[src/rtl/sync_ctr_shifter.sv]
// sync_ctr_shifter: synchronous universal counter / shift register.
//
// Holds a WIDTH-bit state that can hold, count up/down (gated by a cascade
// carry-in), parallel load, shift left/right, rotate left or clear.
// Instances cascade by wiring each stage's cin to the previous stage's cout.
//
// Ports:
//   clk     rising-edge clock
//   nreset  asynchronous active-low reset (q=0, wrap=0)
//   en      clock enable; 0 holds q and clears wrap
//   mode    operation select: 000 hold, 001 inc, 010 dec, 011 load,
//           100 shift left, 101 shift right, 110 rotate left, 111 clear
//   cin     cascade carry/borrow-in; gates inc/dec only
//   d       parallel load data
//   sil     serial input entering bit 0 on shift left
//   sir     serial input entering bit WIDTH-1 on shift right
//   q       current state
//   nq      bitwise complement of q
//   cout    cascade carry/borrow-out (combinational, independent of en)
//   wrap    registered one-cycle pulse after an inc/dec wrap-around
module sync_ctr_shifter #(
  parameter int unsigned WIDTH = 4
) (
  input  logic             clk,
  input  logic             nreset,
  input  logic             en,
  input  logic [2:0]       mode,
  input  logic             cin,
  input  logic [WIDTH-1:0] d,
  input  logic             sil,
  input  logic             sir,
  output logic [WIDTH-1:0] q,
  output logic [WIDTH-1:0] nq,
  output logic             cout,
  output logic             wrap
);

  typedef enum logic [2:0] {
    MODE_HOLD = 3'b000,
    MODE_INC  = 3'b001,
    MODE_DEC  = 3'b010,
    MODE_LOAD = 3'b011,
    MODE_SHL  = 3'b100,
    MODE_SHR  = 3'b101,
    MODE_ROL  = 3'b110,
    MODE_CLR  = 3'b111
  } mode_e;

  mode_e            op;
  logic [WIDTH-1:0] q_next;
  logic             at_max;
  logic             at_min;

  assign op     = mode_e'(mode);
  assign at_max = &q;
  assign at_min = ~|q;
  assign nq     = ~q;

  // Gated by nreset: q is 0 during reset, which would otherwise raise a
  // borrow in dec mode and leak a cascade event out of a held-reset stage.
  always_comb begin
    cout = 1'b0;
    if (nreset && cin) begin
      if ((op == MODE_INC) && at_max) cout = 1'b1;
      if ((op == MODE_DEC) && at_min) cout = 1'b1;
    end
  end

  always_comb begin
    q_next = q;
    case (op)
      MODE_HOLD: q_next = q;
      MODE_INC:  if (cin) q_next = q + WIDTH'(1);
      MODE_DEC:  if (cin) q_next = q - WIDTH'(1);
      MODE_LOAD: q_next = d;
      MODE_SHL:  q_next = {q[WIDTH-2:0], sil};
      MODE_SHR:  q_next = {sir, q[WIDTH-1:1]};
      MODE_ROL:  q_next = {q[WIDTH-2:0], q[WIDTH-1]};
      MODE_CLR:  q_next = '0;
      default:   q_next = q;
    endcase
  end

  always_ff @(posedge clk or negedge nreset) begin
    if (!nreset) begin
      q    <= '0;
      wrap <= 1'b0;
    end else if (en) begin
      q    <= q_next;
      wrap <= cout;
    end else begin
      wrap <= 1'b0;
    end
  end

endmodule

[config.mk]
export PLATFORM = asap7
export DESIGN_NAME = sync_ctr_shifter
export DESIGN_NICKNAME = d
export VERILOG_FILES = /design/src/rtl/sync_ctr_shifter.sv
export SDC_FILE = /design/constraint.sdc
export NUM_CORES = 1
export LEC_CHECK = 0
export ABC_CLOCK_PERIOD_IN_PS = 755
export BUFFER_PORTS_ARGS = -buffer_cell BUFx2_ASAP7_75t_R
export CAP_MARGIN = 15
export CORE_MARGIN = 1
export CORE_UTILIZATION = 50
export CORNER = TC
export CTS_CLUSTER_SIZE = 10
export DETAILED_ROUTE_END_ITERATION = 10
export PLACE_DENSITY = 0.8
export RECOVER_POWER = 100
export SKIP_LAST_GASP = 1
export SLEW_MARGIN = 20
export SYNTH_ARGS = -nofsm -noshare
export SYNTH_HDL_FRONTEND = slang
export SYNTH_SLANG_ARGS = --single-unit
[constraint.sdc]
# times in ps, capacitances in fF
create_clock -name clk -period 755 [get_ports clk]
set_input_delay 37.75 -clock clk [delete_from_list [all_inputs] [get_ports clk]]
set_output_delay 37.75 -clock clk [all_outputs]
set_load 3 [all_outputs]
[asap7_excerpts/config.mk]
# Some lines of asap7/config.mk
# The design's config.mk overrides what is set with ?=.
export DONT_USE_CELLS          = *x1p*_ASAP7* *xp*_ASAP7*
export DONT_USE_CELLS          += SDF* ICG*
export MIN_ROUTING_LAYER       ?= M2
export MIN_CLK_ROUTING_LAYER   ?= M4
export MAX_ROUTING_LAYER       ?= M7
[asap7_excerpts/tech.lef]
# Some lines of asap7/lef/asap7_tech_1x_201209.lef
LAYER M1
  TYPE ROUTING ;
  DIRECTION VERTICAL ;
  PITCH 0.036 ;
  WIDTH 0.018 ;
END M1
LAYER M2
  TYPE ROUTING ;
  DIRECTION HORIZONTAL ;
  WIDTH 0.018 ;
  PITCH 0.045 0.036 ;
END M2
LAYER M3
  TYPE ROUTING ;
  DIRECTION VERTICAL ;
  PITCH 0.036 ;
  WIDTH 0.018 ;
END M3
LAYER M4
  TYPE ROUTING ;
  DIRECTION HORIZONTAL ;
  PITCH 0.048 ;
  WIDTH 0.024 ;
END M4
LAYER M5
  TYPE ROUTING ;
  DIRECTION VERTICAL ;
  PITCH 0.048 ;
  WIDTH 0.024 ;
END M5
LAYER M6
  TYPE ROUTING ;
  DIRECTION HORIZONTAL ;
  PITCH 0.064 ;
  WIDTH 0.032 ;
END M6
LAYER M7
  TYPE ROUTING ;
  DIRECTION VERTICAL ;
  PITCH 0.064 ;
  WIDTH 0.032 ;
  TYPE ROUTING ;
  DIRECTION VERTICAL ;
END M7
# Some lines of asap7/lef/asap7sc7p5t_28_R_1x_220121a.lef
SITE asap7sc7p5t
  CLASS CORE ;
  SIZE 0.054 BY 0.270 ;
END asap7sc7p5t
[asap7_excerpts/setRC.tcl]
# Some lines of asap7/setRC.tcl
# kohm/um and fF/um, for estimates until the routed wires are extracted.
set_layer_rc -layer M2 -resistance 4.62311E-02 -capacitance 1.84542E-01
set_layer_rc -layer M3 -resistance 3.63251E-02 -capacitance 1.53955E-01
set_layer_rc -layer M4 -resistance 2.03083E-02 -capacitance 1.89434E-01
set_layer_rc -layer M5 -resistance 1.93005E-02 -capacitance 1.71593E-01
set_layer_rc -layer M6 -resistance 1.18619E-02 -capacitance 1.76146E-01
set_layer_rc -layer M7 -resistance 1.25311E-02 -capacitance 1.47030E-01
set_wire_rc -signal -resistance 3.23151E-02 -capacitance 1.73323E-01
set_wire_rc -clock -resistance 5.13971E-02 -capacitance 1.44549E-01
[asap7_excerpts/cells.lib]
/* Parts of the Liberty data used for synthesis and timing (excerpt, values as in the source). It
   holds, for a selection of cell families, the type with the most instances after synthesis of run
   1. Some cells of the worst setup path after synthesis of run 1 are included. Some of that path's
   arcs have their delay table, in full. Of an arc's conditions, only those that set its delay on
   the path are kept. Units and nominal conditions, the same in each file, are given once. Other
   cells, attributes and tables are omitted. */
/* asap7/lib/NLDM/asap7sc7p5t_AO_RVT_TT_nldm_211120.lib.gz */
library (asap7sc7p5t_AO_RVT_TT_nldm_211120) {
  delay_model : table_lookup;
  capacitive_load_unit (1,ff);
  leakage_power_unit : "1pW";
  time_unit : "1ps";
  voltage_unit : "1V";
  nom_temperature : 25;
  nom_voltage : 0.7;
  operating_conditions (PVT_0P7V_25C) {
    process : 1;
    temperature : 25;
    voltage : 0.7;
  }
  cell (AO21x1_ASAP7_75t_R) {
    area : 0.08748;
    leakage_power () {
      value : 121.333;
    }
    pin (Y) {
      direction : output;
      function : "(A1 * A2) + (B)";
    }
    pin (A1) {
      direction : input;
      capacitance : 0.556025;
    }
    pin (A2) {
      direction : input;
      capacitance : 0.57002;
    }
    pin (B) {
      direction : input;
      capacitance : 0.570737;
    }
  }
}
/* asap7/lib/NLDM/asap7sc7p5t_INVBUF_RVT_TT_nldm_220122.lib.gz */
library (asap7sc7p5t_INVBUF_RVT_TT_nldm_211120) {
  lu_table_template (delay_template_7x7_x1) {
    variable_1 : input_net_transition;
    variable_2 : total_output_net_capacitance;
  }
  cell (BUFx6f_ASAP7_75t_R) {
    area : 0.1458;
    leakage_power () {
      value : 409.272;
    }
    pin (Y) {
      direction : output;
      function : "A";
    }
    pin (A) {
      direction : input;
      capacitance : 1.20287;
    }
  }
  cell (INVx1_ASAP7_75t_R) {
    area : 0.04374;
    leakage_power () {
      value : 51.1588;
    }
    pin (Y) {
      direction : output;
      function : "!A";
      timing () {
        related_pin : "A";
        timing_sense : negative_unate;
        timing_type : combinational;
        cell_rise (delay_template_7x7_x1) {
          index_1 ("5, 10, 20, 40, 80, 160, 320");
          index_2 ("0.72, 1.44, 2.88, 5.76, 11.52, 23.04, 46.08");
          values ( \
            "6.90715, 9.84125, 15.5755, 26.9756, 49.6911, 95.0852, 185.841", \
            "8.69936, 11.6159, 17.3129, 28.738, 51.4415, 96.774, 187.526", \
            "11.5932, 15.2686, 21.1646, 32.4575, 55.0418, 100.506, 191.151", \
            "15.6899, 20.6986, 28.2361, 39.9619, 62.513, 107.798, 198.791", \
            "21.0838, 28.1233, 38.7407, 54.3196, 77.9532, 123.03, 213.516", \
            "28.5652, 38.3047, 53.061, 74.7708, 106.1, 154.007, 243.749", \
            "38.8422, 52.0426, 72.259, 102.852, 146.785, 210.057, 305.864" \
          );
        }
      }
    }
    pin (A) {
      direction : input;
      capacitance : 0.619928;
    }
  }
}
/* asap7/lib/NLDM/asap7sc7p5t_OA_RVT_TT_nldm_211120.lib.gz */
library (asap7sc7p5t_OA_RVT_TT_nldm_211120) {
  lu_table_template (delay_template_7x7_x1) {
    variable_1 : input_net_transition;
    variable_2 : total_output_net_capacitance;
  }
  cell (OA211x2_ASAP7_75t_R) {
    area : 0.11664;
    pin (Y) {
      direction : output;
      function : "(A1 * B * C) + (A2 * B * C)";
      timing () {
        related_pin : "B";
        timing_sense : positive_unate;
        timing_type : combinational;
        when : "(A1 * A2 * C)";
        cell_fall (delay_template_7x7_x1) {
          index_1 ("5, 10, 20, 40, 80, 160, 320");
          index_2 ("1.44, 2.88, 5.76, 11.52, 23.04, 46.08, 92.16");
          values ( \
            "35.09, 39.0991, 45.5272, 56.2338, 75.6081, 113.393, 188.486", \
            "36.8354, 40.8781, 47.2683, 57.9714, 77.4708, 115.231, 190.341", \
            "40.1358, 44.159, 50.5925, 61.3056, 80.8182, 118.601, 193.693", \
            "47.7278, 51.6978, 58.1822, 68.9126, 88.4301, 126.244, 201.343", \
            "61.6576, 65.7377, 72.195, 82.9658, 102.491, 140.269, 215.308", \
            "82.877, 87.5061, 94.5731, 105.796, 125.486, 163.275, 238.28", \
            "113.474, 118.779, 126.622, 138.773, 158.961, 196.839, 271.905" \
          );
        }
      }
    }
    pin (A1) {
      direction : input;
      capacitance : 0.488092;
    }
    pin (A2) {
      direction : input;
      capacitance : 0.516908;
    }
    pin (B) {
      direction : input;
      capacitance : 0.393812;
    }
    pin (C) {
      direction : input;
      capacitance : 0.404454;
    }
  }
}
/* asap7/lib/NLDM/asap7sc7p5t_SEQ_RVT_TT_nldm_220123.lib */
library (asap7sc7p5t_SEQ_RVT_TT_nldm_220123) {
  cell (DFFASRHQNx1_ASAP7_75t_R) {
    area : 0.37908;
    leakage_power () {
      value : 288.555;
    }
    pin (QN) {
      direction : output;
      function : "IQN";
    }
    pin (CLK) {
      direction : input;
      capacitance : 0.462899;
    }
    pin (D) {
      direction : input;
      capacitance : 0.561679;
    }
    pin (RESETN) {
      direction : input;
      capacitance : 0.73979;
    }
    pin (SETN) {
      direction : input;
      capacitance : 1.07945;
    }
    ff (IQN,IQNN) {
      clear : "!SETN";
      clocked_on : "CLK";
      next_state : "!D";
      preset : "!RESETN";
    }
  }
}
/* asap7/lib/NLDM/asap7sc7p5t_SIMPLE_RVT_TT_nldm_211120.lib.gz */
library (asap7sc7p5t_SIMPLE_RVT_TT_nldm_211120) {
  cell (AND2x2_ASAP7_75t_R) {
    area : 0.08748;
    leakage_power () {
      value : 149.786;
    }
    pin (Y) {
      direction : output;
      function : "(A * B)";
    }
    pin (A) {
      direction : input;
      capacitance : 0.483326;
    }
    pin (B) {
      direction : input;
      capacitance : 0.526322;
    }
  }
}
* Word-level counts from Yosys, hierarchy flattened *
Cells that the tools add are included.

word-level totals
  bits in registers = 5
  bits of input ports = 13
  output and inout port bits = 10
  word-level logic and storage cells = 30

operators by class
  add/subtract/negate cells = 2
  eq/ne operators = 9
  multiplexer cells = 7
  bitwise logic cells = 2
  reduce and logical (&&, ||, !) cells = 8

operator list
  kind                   count
  $pmux W4 S7            1
  $eq A3 B3 Y1 const B   4
  $mux W4                2
  $reduce_and A4 Y1      2
  $eq A3 B2 Y1 const B   2
  $add A4 B1 Y4 const B  1
  $mux W1                4
  $ne A2 B2 Y1 const B   2
  $not A4 Y4             1
  $reduce_or A4 Y1       1
  $sub A4 B1 Y4 const B  1
  $eq A3 B1 Y1 const B   1
  $logic_and A1 B1 Y1    3
  $logic_not A3 Y1       1
  $logic_not A1 Y1       1
  $not A1 Y1             1

* Longest topological paths before layout *
Gate-level depths: netlist of run 1.

  word-level depth = 6
  gate-level depth with buffers = 9
  gate-level depth less buffers = 8

* Worst setup path after synthesis of run 1 *
No wires, ideal clock.

  path kind = input -> register
  from = input port mode[0]
  to = register q[2]
  library setup time = 18.8 ps
  data arrival time = 262.0 ps
  required time = 736.2 ps
  setup slack = 474.2 ps
  stages on the path = 9
  cells stage by stage = BUFx6f > INVx2 > OR3x1 > INVx1 > FAx1 > OR5x1 > OA211x2 > AOI21x1 > AO21x2

between the ends
  cells in the longest elaborated chain, start to end = 3
  elaborated cells between the ends (all ways) = 13
  classes of those cells = 9 x eq/ne; 1 x mux; 1 x bitwise; 2 x reduce/logical

RTL lines
  element                                               line  source
  start, declared                                       27    input logic [2:0] mode,
  $eq A3 B2 Y1 (tied with other cells)                  71    case (op)
  $ne A2 B2 Y1 (no line) or $not A1 Y1 (tied branches)  n/a
  $reduce_and A4 Y1 (no line)                           n/a
  end signal, assigned                                  89    q <= q_next;
  end, declared                                         32    output logic [WIDTH-1:0] q,

Parallel ways exist; a longest one is shown, timed or not.
A chain may end at the register's enable or synchronous reset.

* Worst setup path in the final report of run 1 *
  from = register q[1]
  to = output port cout

between the ends
  cells in the longest elaborated chain, start to end = 5
  elaborated cells between the ends (all ways) = 8
  classes of those cells = 3 x mux; 5 x reduce/logical

RTL lines
  element                                                  line    source
  $reduce_and A4 Y1 or $reduce_or A4 Y1 (tied branches)    55, 56
  $logic_and A1 B1 Y1 or $logic_not A1 Y1 (tied branches)  64, 56
  $mux W1 or $logic_and A1 B1 Y1 (tied branches)           64, 65
  $mux W1 (*)                                              65      if ((op == MODE_DEC) && at_min) cout = 1'b1;
  $mux W1 (*)                                              63      if (nreset && cin) begin
  end, declared                                            34      output logic cout,

Every way passes the cells marked *; elsewhere a longest branch is shown, timed or not.

* Use of the excerpt's cells after synthesis of run 1 *
cells by type
  cell              count  area (sq um)
  AO21x1            6      0.525
  DFFASRHQNx1       5      1.895
  AND2x2            5      0.437
  INVx1             4      0.175
  BUFx6f            3      0.437
  OA211x2           1      0.117
  other types (26)  40     4.680
  total             64     8.267

* Cell delays on the worst setup path before layout of run 1 *
No wires, ideal clock.

launch
  path kind = input -> register
  input arrival = 37.8 ps

arcs
  cell     pins       transitions   slew at the input (ps)  load (fF)  arc delay (ps)
  BUFx6f   A -> Y     rise -> rise  0.0                     7.45       16.6
  INVx2    A -> Y     rise -> fall  15.2                    2.13       9.9
  OR3x1    A -> Y     fall -> fall  10.7                    2.77       36.0
  INVx1    A -> Y     fall -> rise  25.4                    1.49       17.0
  FAx1     CI -> CON  rise -> fall  19.7                    1.94       26.0
  OR5x1    D -> Y     fall -> fall  53.0                    0.39       51.1
  OA211x2  B -> Y     fall -> fall  13.9                    0.96       36.8
  AOI21x1  A2 -> Y    fall -> rise  13.9                    0.57       12.0
  AO21x2   B -> Y     rise -> rise  20.5                    0.56       18.8

at the end point
  data arrival time = 262.0 ps
  required time = 736.2 ps
  setup slack = 474.2 ps

==> results of run 1 <==
==> logic make-up (layout without fill, tap and decap cells) <==
kind of cell | Yosys count | after routing | share of synthesized area
compound gates | 21 | 21 | 0.296
xor+xnor | 2 | 2 | 0.0388
fa+ha+maj | 2 | 2 | 0.0406
buf+inv | 13 | 37 | 0.127
flops | 5 | 5 | 0.229
other cells | 1 | 5 | 0.00529
simple gates | 20 | 20 | 0.263
==> layout make-up <==
| class | instances | area, um2 |
|---|---|---|
| fill | 98 | 4.53 |
| inverter | 10 | 0.583 |
| timing repair buffer | 23 | 1.68 |
| tap | 28 | 0.816 |
| sequential | 5 | 1.90 |
| multi-input combinational | 45 | 5.09 |
| clock buffer | 4 | 0.292 |
| tie | 5 | 0.219 |
==> layout by cell type (no fill, tap or decap) <==
master,n
AO22x1,2
OR3x1,2
INVx2,1
XOR2x2,2
NOR2x1,1
AND3x1,5
AOI21x1,2
AO21x2,1
AO22x2,1
TIEHIx1,5
AND3x4,1
OR5x1,1
INVx4,1
INVx1,6
MAJx2,1
AO32x1,1
FAx1,1
BUFx2,27
AO21x1,6
INVx5,1
AO222x2,2
AND2x4,1
AND2x2,5
OA211x2,1
AND4x1,1
OAI21x1,2
AO221x1,1
AND5x1,1
DFFASRHQNx1,5
OA21x2,2
NAND2x1,2
INVx3,1
==> worst max-delay path, stage by stage (launching register included) <==
cell	delay (ps)
DFFASRHQNx1	91
NOR2x1	20
AND5x1	51
AO22x1	32
AND3x4	29
BUFx2	23
==> through the flow <==
stage,setup WS (ps),hold slack [ps],util,area [um2]
after floorplan,474,16.6,-,8.44
after global placement,449,34.9,0.690,10.4
after detailed placement,445,35.1,0.690,10.4
after CTS,442,11.9,0.714,10.8
after global routing,427,12.1,0.700,10.6
final,435,11.6,0.700,10.6
==> state kept, by name (all words and copies together) (netlist names) <==
name	cells
q	4
wrap	1
==> path summary, 6_finish.rpt <==
| kind | to | depth (start not counted) |
|---|---|---|
| hold reg to reg | q[3] | 2 |
| setup / recovery | cout | 5 |
| hold / removal | wrap | 2 |
| min in group clk | wrap | 2 |
| max in group asynchronous | q[1] | 2 |
| setup reg to reg | q[2] | 5 |
==> power by group through the flow <==
stage / clock network, mW / registers (mW) / logic (mW)
after CTS: 0.00835 / 0.0113 / 0.0206
after floorplan: 0 / 0.0123 / 0.0144
after detailed placement: 0 / 0.0115 / 0.0205
after global routing: 0.00866 / 0.0113 / 0.0211
after global placement: 0 / 0.0115 / 0.0203
final: 0.00828 / 0.0112 / 0.0202
==> what timing repair did <==
item	in CTS	in global routing
hold buffers	1	0
hold endpoints to repair	5	0
resized for setup	0	0
==> per-layer routing <==
metal  GRT usage  wire length, um  vias to the layer above
M7             0                0                        -
M6             0                0                        0
M5        0.0429               10                        0
M4        0.0215               21                       11
M3         0.112               77                       47
M2         0.112               52                      382
M1             -                -                      278
==> metrics.cfg, run 1 <==
[detailed_routing]
drt_iter0_markers = 12
vias = 718
antenna_left = 0
viasPerCell = 5.98
routedWlPerCell_um = 1.34
firstDrtPassIters = 3
drcViolationCount = 0
finalWirelength_um = 161

[logic_synthesis]
synth_area_um2 = 8.27
synth_seq_cells = 5
yosys-top-cells-count = 6 x AO21x1, 5 x AND2x2, 5 x AND3x1, 5 x DFFASRHQNx1, 4 x INVx1
ys_seq_area_frac = 0.229
ys.flop_type = DFFASRHQNx1
synthArstFlopShare = 1.00
synth_cell_types = 32
yosysTopAreaCell = DFFASRHQNx1
syn_avg_cell_area_um2 = 0.129
synth_top_cell_area_share = 0.229
syn-instance-count = 64
yosys_warnings = 1
ys_top_cells_by_area = DFFASRHQNx1 23%, AO21x1 6.3%, AND2x2 5.3%, AND3x1 5.3%, BUFx6f 5.3%
synth_most_common_cell = AO21x1

[final_layout]
diodes = 0
layoutNonFillerInstCount = 120
area_growth_pct = 27.9
fin_nets = 107
drive_gt1_frac = 0.522

[power_and_ir_drop]
p_sw_uw = 16.2
p_total_uw = 39.6
vdd_drop_max_mv = 0.877
share_comb_of_total_power = 0.509
p_sw_frac = 0.408
pwr-share-seq = 0.281
internal_power_uw = 23.5
p_leak_nw = 7.57
clock_power_share = 0.209
cellPowerDensity_nw_per_um2 = 3750

[clock_network]
postCtsSetupBuffers = 0
numCtsBuffers = 3
clock_latency_ps = 35
h-tree-depth = 1
clock_sinks = 5
clockBufferDepth = 2
path_clk_slew_ps = 12
cts_root_buf = BUFx2
cts_tree = built

[floorplanning]
start_util = 0.547
die_x_um = 6.07
dieArea_um2 = 36.8
rows = 14
num_io_pins = 23
die_h_um = 6.07
core_um2 = 15.1

[global_routing]
grt_usage = 0.0586
overflow = 0
grt_pass1_vias = 698
grt_max_degree = 11
grt_pass1_wl_um = 270

[outcome]
status = finished clean

[timing]
skew_ps = 1.79
fmax_mhz = 3130
slew_headroom = 0.730
hold_viol = 0
final.setup.tns_ps = 0
setup_viol = 0
drv_slew = 0
rsz0062_at_grt = false
period_share = 0.423
period_needed_ps = 320
worstMarginPinSlew_ps = 86.3

[setup_path]
critPathLaunch = q[1]
cp_max_fo = 8
crit_path_end_kind = output port
rr_startpoint = q[1]
worstSetupPathType = flip-flop to output port
r2r_setup_slack_ps = 476
cp.required_ps = 717
worstPathArrival_ps = 282
critPathLaunchType = flip-flop

[placement]
gp_congestion = 0.484
place_hpwl_um = 140
placed_cells = 115
io_buffers = 22

[min_path]
hold_class = input pin to async pin

[flow_run]
cap_violations = 0

Note: power is estimated with default switching activity, not from simulation.
==> inputs of run 2 (changes only) <==
ABC_CLOCK_PERIOD_IN_PS = 274   (was 755)
CORE_UTILIZATION = 44   (was 50)
PLACE_DENSITY = 0.75   (was 0.8)
clock period = 274 ps   (was 755 ps; I/O delays follow)
==> run 2 against run 1 <==
  * Non-clock buffer count increased by 12
  * Setup slack got worse by 430 ps
  * Clock skew decreased by 0.16 ps
  * Combinational power increased to 3.5 times the previous value
  * Cell count increased by 12%
  * Via count increased by 7.4%
==> metrics.cfg, run 2 (same netlist as run 1, synthesis figures left out) <==
[setup_path]
r2r_cells = 6
crit_path_end_kind = output port
worstPathArrival_ps = 253
worstSetupPathType = flip-flop to output port
rr_startpoint = q[1]
r2r_setup_slack_ps = 13
cp-endpoint = cout
critPathLaunch = q[1]
critPathLaunchType = flip-flop
cp.required_ps = 260
cp_max_fo = 4
r2r-end = q[2]

[timing]
period_share = 0.974
hold_ws_ps = 4.68
final.setup.tns_ps = 0
slew_headroom = 0.786
period_needed_ps = 267
drv_slew = 0
worstMarginPinSlew_ps = 68.6
skew_ps = 1.63
hold_viol = 0
fmax_mhz = 3750
rsz0062_at_grt = false
setup_viol = 0

[final_layout]
num-fill-cells = 111
area_growth_pct = 42.9
largest_register_ffs = 4
largest_registers = q: 4 flops, wrap: 1 flops
multi_input_area_um2 = 5.28
mostFrequentLayoutCell = BUFx2
layout_common_cells = 31 x BUFx2, 8 x BUFx3, 6 x INVx1, 6 x AO21x1
diodes = 0
fin_nets = 119
fin_area_um2 = 11.8
drive_gt1_frac = 0.596
seq_area_um2 = 1.90
largest_register = q

[detailed_routing]
drcViolationCount = 0
finalWirelength_um = 190
routedWlPerCell_um = 1.42
drt-m2-wl_um = 66
viasPerCell = 5.75
wl_m4_um = 19
antenna_left = 0
drt_iter0_markers = 7
firstDrtPassIters = 2
vias = 771
wl_m3_um = 95

[placement]
io_buffers = 22
gp_congestion = 0.482
place_area_um2 = 11.0
place_hpwl_um = 153

[power_and_ir_drop]
vdd_drop_max_mv = 2.95
pwr-share-seq = 0.218
share_comb_of_total_power = 0.588
p_sw_uw = 47.9
clock_power_share = 0.194
cellPowerDensity_nw_per_um2 = 10100
p_sw_frac = 0.401
internal_power_uw = 71.6
p_leak_nw = 8.88

[global_routing]
grt_pass1_vias = 774
grt_pass1_wl_um = 318
grt_max_degree = 10
overflow = 0
grt_usage = 0.0613

[floorplanning]
start_util = 0.478
die_h_um = 6.33
rows = 15
core_um2 = 17.3
die_x_um = 6.33
num_io_pins = 23
dieArea_um2 = 40.1

[clock_network]
cts.repair.resized = 0
path_clk_slew_ps = 12
clockBufferDepth = 2
h-tree-depth = 1
clock_latency_ps = 36
cts_root_buf = BUFx2
clock_sinks = 5
cts_tree = built
numCtsBuffers = 3

[flow_run]
cap_violations = 0

[min_path]
hold_class = input pin to async pin

[outcome]
status = finished clean

run 2: changes by cell type in the layout (fill, tap and decap cells not counted):
| cell | previous run | this run |
|---|---|---|
| AND5x1 | 1 | 0 |
| AO22x1 | 2 | 1 |
| AND5x2 | 0 | 1 |
| AO22x2 | 1 | 2 |
| BUFx2 | 27 | 31 |
| BUFx3 | 0 | 8 |
run 2: routing by layer:
layer	up-vias	track usage	part of all wire
M7	-	0	0
M6	0	0	0
M5	0	0.0306	0.053
M4	14	0.0289	0.10
M3	54	0.122	0.50
M2	401	0.119	0.35
M1	302	-	-
run 2: power by group through the flow:
stage          Sequential, mW  Combinational (mW)  Clock, mW
6_report               0.0261              0.0703     0.0231
5_1_grt                0.0263              0.0735     0.0246
4_1_cts                0.0266              0.0683     0.0234
3_5_place_dp           0.0287              0.0631          0
3_3_place_gp           0.0287              0.0626          0
2_1_floorplan          0.0336              0.0397          0
run 2: critical path, stage by stage (launching register included):
cell and delay, ps:
DFFASRHQNx1 73, NOR2x1 20, AND5x2 46, AO22x2 27, AND3x4 28, BUFx2 23
run 2: timing repair:
| action | in CTS | in global routing |
|---|---|---|
| hold buffers | 2 | 1 |
| pin swaps | 0 | 0 |
| setup buffers | 2 | 2 |
| hold endpoints to repair | 5 | 1 |
| endpoints found under the setup margin | 1 | 1 |
run 2: worst min-delay path by stage:
stage                     endpoint  cells after the start    from
after global placement        q[2]                      1  nreset
final                         q[2]                      3  nreset
after floorplan               q[0]                      0  nreset
after CTS                     wrap                      2      en
after detailed placement      wrap                      1  nreset
after global routing          wrap                      3  nreset
run 2: metrics by stage:
step	util	instances	worst slack (ps)	power (mW)
after floorplan	-	68	2.54	0.0733
after global placement	0.637	123	22.1	0.0913
after detailed placement	0.637	123	18.1	0.0918
after CTS	0.673	131	2.45	0.118
after global routing	0.684	134	0.880	0.124
final	0.684	134	7.22	0.120
run 2: final cells by class:
class,count,area share
repair buffers,35,0.226
inverters,10,0.0494
tie cells,5,0.0185
flip-flops and latches,5,0.160
multi-input cells,45,0.447
well taps,30,0.0741
clock buffers,4,0.0247
==> inputs of run 3 (changes only) <==
PLACE_DENSITY = default   (was 0.75)
PLACE_DENSITY_LB_ADDON = 0.08   (was default)
RECOVER_POWER = 50   (was 100)
==> run 3 against run 2 <==
  * Register-to-register slack improved by 6 ps
  * Non-clock buffer count fell by 2
  * Cell area fell by 0.49%
  * Sequential power barely moved
  * Critical path depth rose by 1
  * Critical endpoint unchanged
  * Largest power group unchanged
  * Routed wire length fell by 3.7%
  * Power fell by 0.21%
  * Cell count fell by 1.5%
  * Hold slack got worse by 2.9 ps
  * Clock-buffer cell count did not move
  * First-iteration DRC count rose by 100%
  * Clock skew fell by 0.11 ps
==> metrics.cfg, run 3 (same netlist as run 1, synthesis figures left out) <==
[setup_path]
crit_path_end_kind = output port
critPathLaunch = q[0]
critPathLaunchType = flip-flop
cp.depth = 6
cpPeakStageDelay_ps = 62
cp_max_fo = 6
worstPathArrival_ps = 254
r2r_cells = 6
rr_startpoint = q[1]
cp.required_ps = 260
path_buf_inv = 3
cp_cell_sequence = BUFx3 -> INVx3 -> AND5x2 -> AO22x2 -> AND3x4 -> BUFx2
worstSetupPathType = flip-flop to output port
cp_top_family = buffers and inverters
r2r_setup_slack_ps = 19
r2r-end = q[2]
worst_path_max_delay_cell = DFFASRHQNx1
cp-endpoint = cout

[global_routing]
overflow = 0
grt_max_degree = 10
grt_usage = 0.0611
grt_pass1_wl_um = 319
grt_pass1_vias = 792

[flow_run]
cap_violations = 0

[detailed_routing]
vias = 742
viasPerCell = 5.62
drt_iter0_markers = 14
routedWlPerCell_um = 1.39
drcViolationCount = 0
finalWirelength_um = 183
antenna_left = 0
firstDrtPassIters = 4

[floorplanning]
die_h_um = 6.33
start_util = 0.478
core_um2 = 17.3
rows = 15
num_io_pins = 23
die_x_um = 6.33
dieArea_um2 = 40.1

[min_path]
hold_class = input pin to flip-flop

[timing]
rsz0062_at_grt = false
drv_slew = 0
fmax_mhz = 3740
final.setup.tns_ps = 0
hold_viol = 0
worstMarginPinSlew_ps = 67.7
period_needed_ps = 268
setup_viol = 0
skew_ps = 1.52
period_share = 0.977
slew_headroom = 0.788

[clock_network]
path_clk_slew_ps = 12
cts_root_buf = BUFx2
cts.repair.resized = 0
cts_tree = built
clock_latency_ps = 35
numCtsBuffers = 3
clock_sinks = 5
clockBufferDepth = 2
h-tree-depth = 1

[final_layout]
drive_gt1_frac = 0.608
multi_input_area_um2 = 5.28
num-fill-cells = 112
mostFrequentLayoutCell = BUFx2
largest_register_ffs = 4
fin_nets = 117
layout_common_cells = 29 x BUFx2, 7 x BUFx3, 6 x AO21x1
diodes = 0
fin_util = 0.680
largest_registers = q: 4 flops, wrap: 1 flops
seq_area_um2 = 1.90
largest_register = q
area_growth_pct = 42.1

[outcome]
status = finished clean

[placement]
place_hpwl_um = 153
gp_congestion = 0.488
io_buffers = 22

[power_and_ir_drop]
cellPowerDensity_nw_per_um2 = 10200
p_leak_nw = 8.91
vdd_drop_max_mv = 2.71

==> run 3: what timing repair did <==
item,4_1_cts,5_1_grt
hold buffers,2,0
endpoints found under the setup margin,1,1
endpoints found under the hold margin,5,0
setup buffers,2,1
==> run 3: how the worst min path moves through the flow <==
stage	endpoint	cells after the start	from	slack, ps
6_report	wrap	2	en	2
5_1_grt	wrap	2	en	2
4_1_cts	wrap	2	en	1
3_5_place_dp	q[2]	1	nreset	11
3_3_place_gp	wrap	1	nreset	11
2_1_floorplan	q[0]	0	nreset	-7
==> run 3: through the flow <==
| step | instances | worst slack [ps] | area (um2) | power (mW) | hold WS [ps] |
|---|---|---|---|---|---|
| 5_1_grt | 132 | 1.46 | 11.8 | 0.124 | 1.84 |
| 4_1_cts | 131 | 4.12 | 11.6 | 0.118 | 1.35 |
| 3_3_place_gp | 123 | 21.6 | 11.0 | 0.0913 | 11.2 |
| 6_report | 132 | 6.35 | 11.8 | 0.119 | 1.74 |
| 3_5_place_dp | 123 | 18.1 | 11.0 | 0.0917 | 11.1 |
| 2_1_floorplan | 68 | 2.54 | 8.44 | 0.0733 | -7.46 |
==> run 3: layout make-up <==
type | count | area share
inverters | 10 | 0.0521
tie cells | 5 | 0.0186
clock buffers | 4 | 0.0248
flip-flops and latches | 5 | 0.161
multi-input cells | 45 | 0.449
well taps | 30 | 0.0744
repair buffers | 33 | 0.220
==> run 3: metal layers <==
layer / global-route usage / routed length, um
M3: 0.124 / 87
M4: 0.0268 / 20
M6: 0 / 0
M7: 0 / 0
M2: 0.119 / 65
M5: 0.0285 / 8
==> run 3: power breakdown <==
part / switching (mW) / total, mW / internal [mW] / leakage, nW
sequential: 0.00387 / 0.0260 / 0.0221 / 0.835
combinational: 0.0351 / 0.0703 / 0.0352 / 7.80
clock: 0.00843 / 0.0230 / 0.0146 / 0.273
==> run 3: worst register-to-register path, stage delays in order, from the launching register on <==
cell and delay (ps):
DFFASRHQNx1 69, BUFx6f 25, FAx1 24, OR5x1 50, OA211x2 37, AOI21x1 12, AO21x2 20
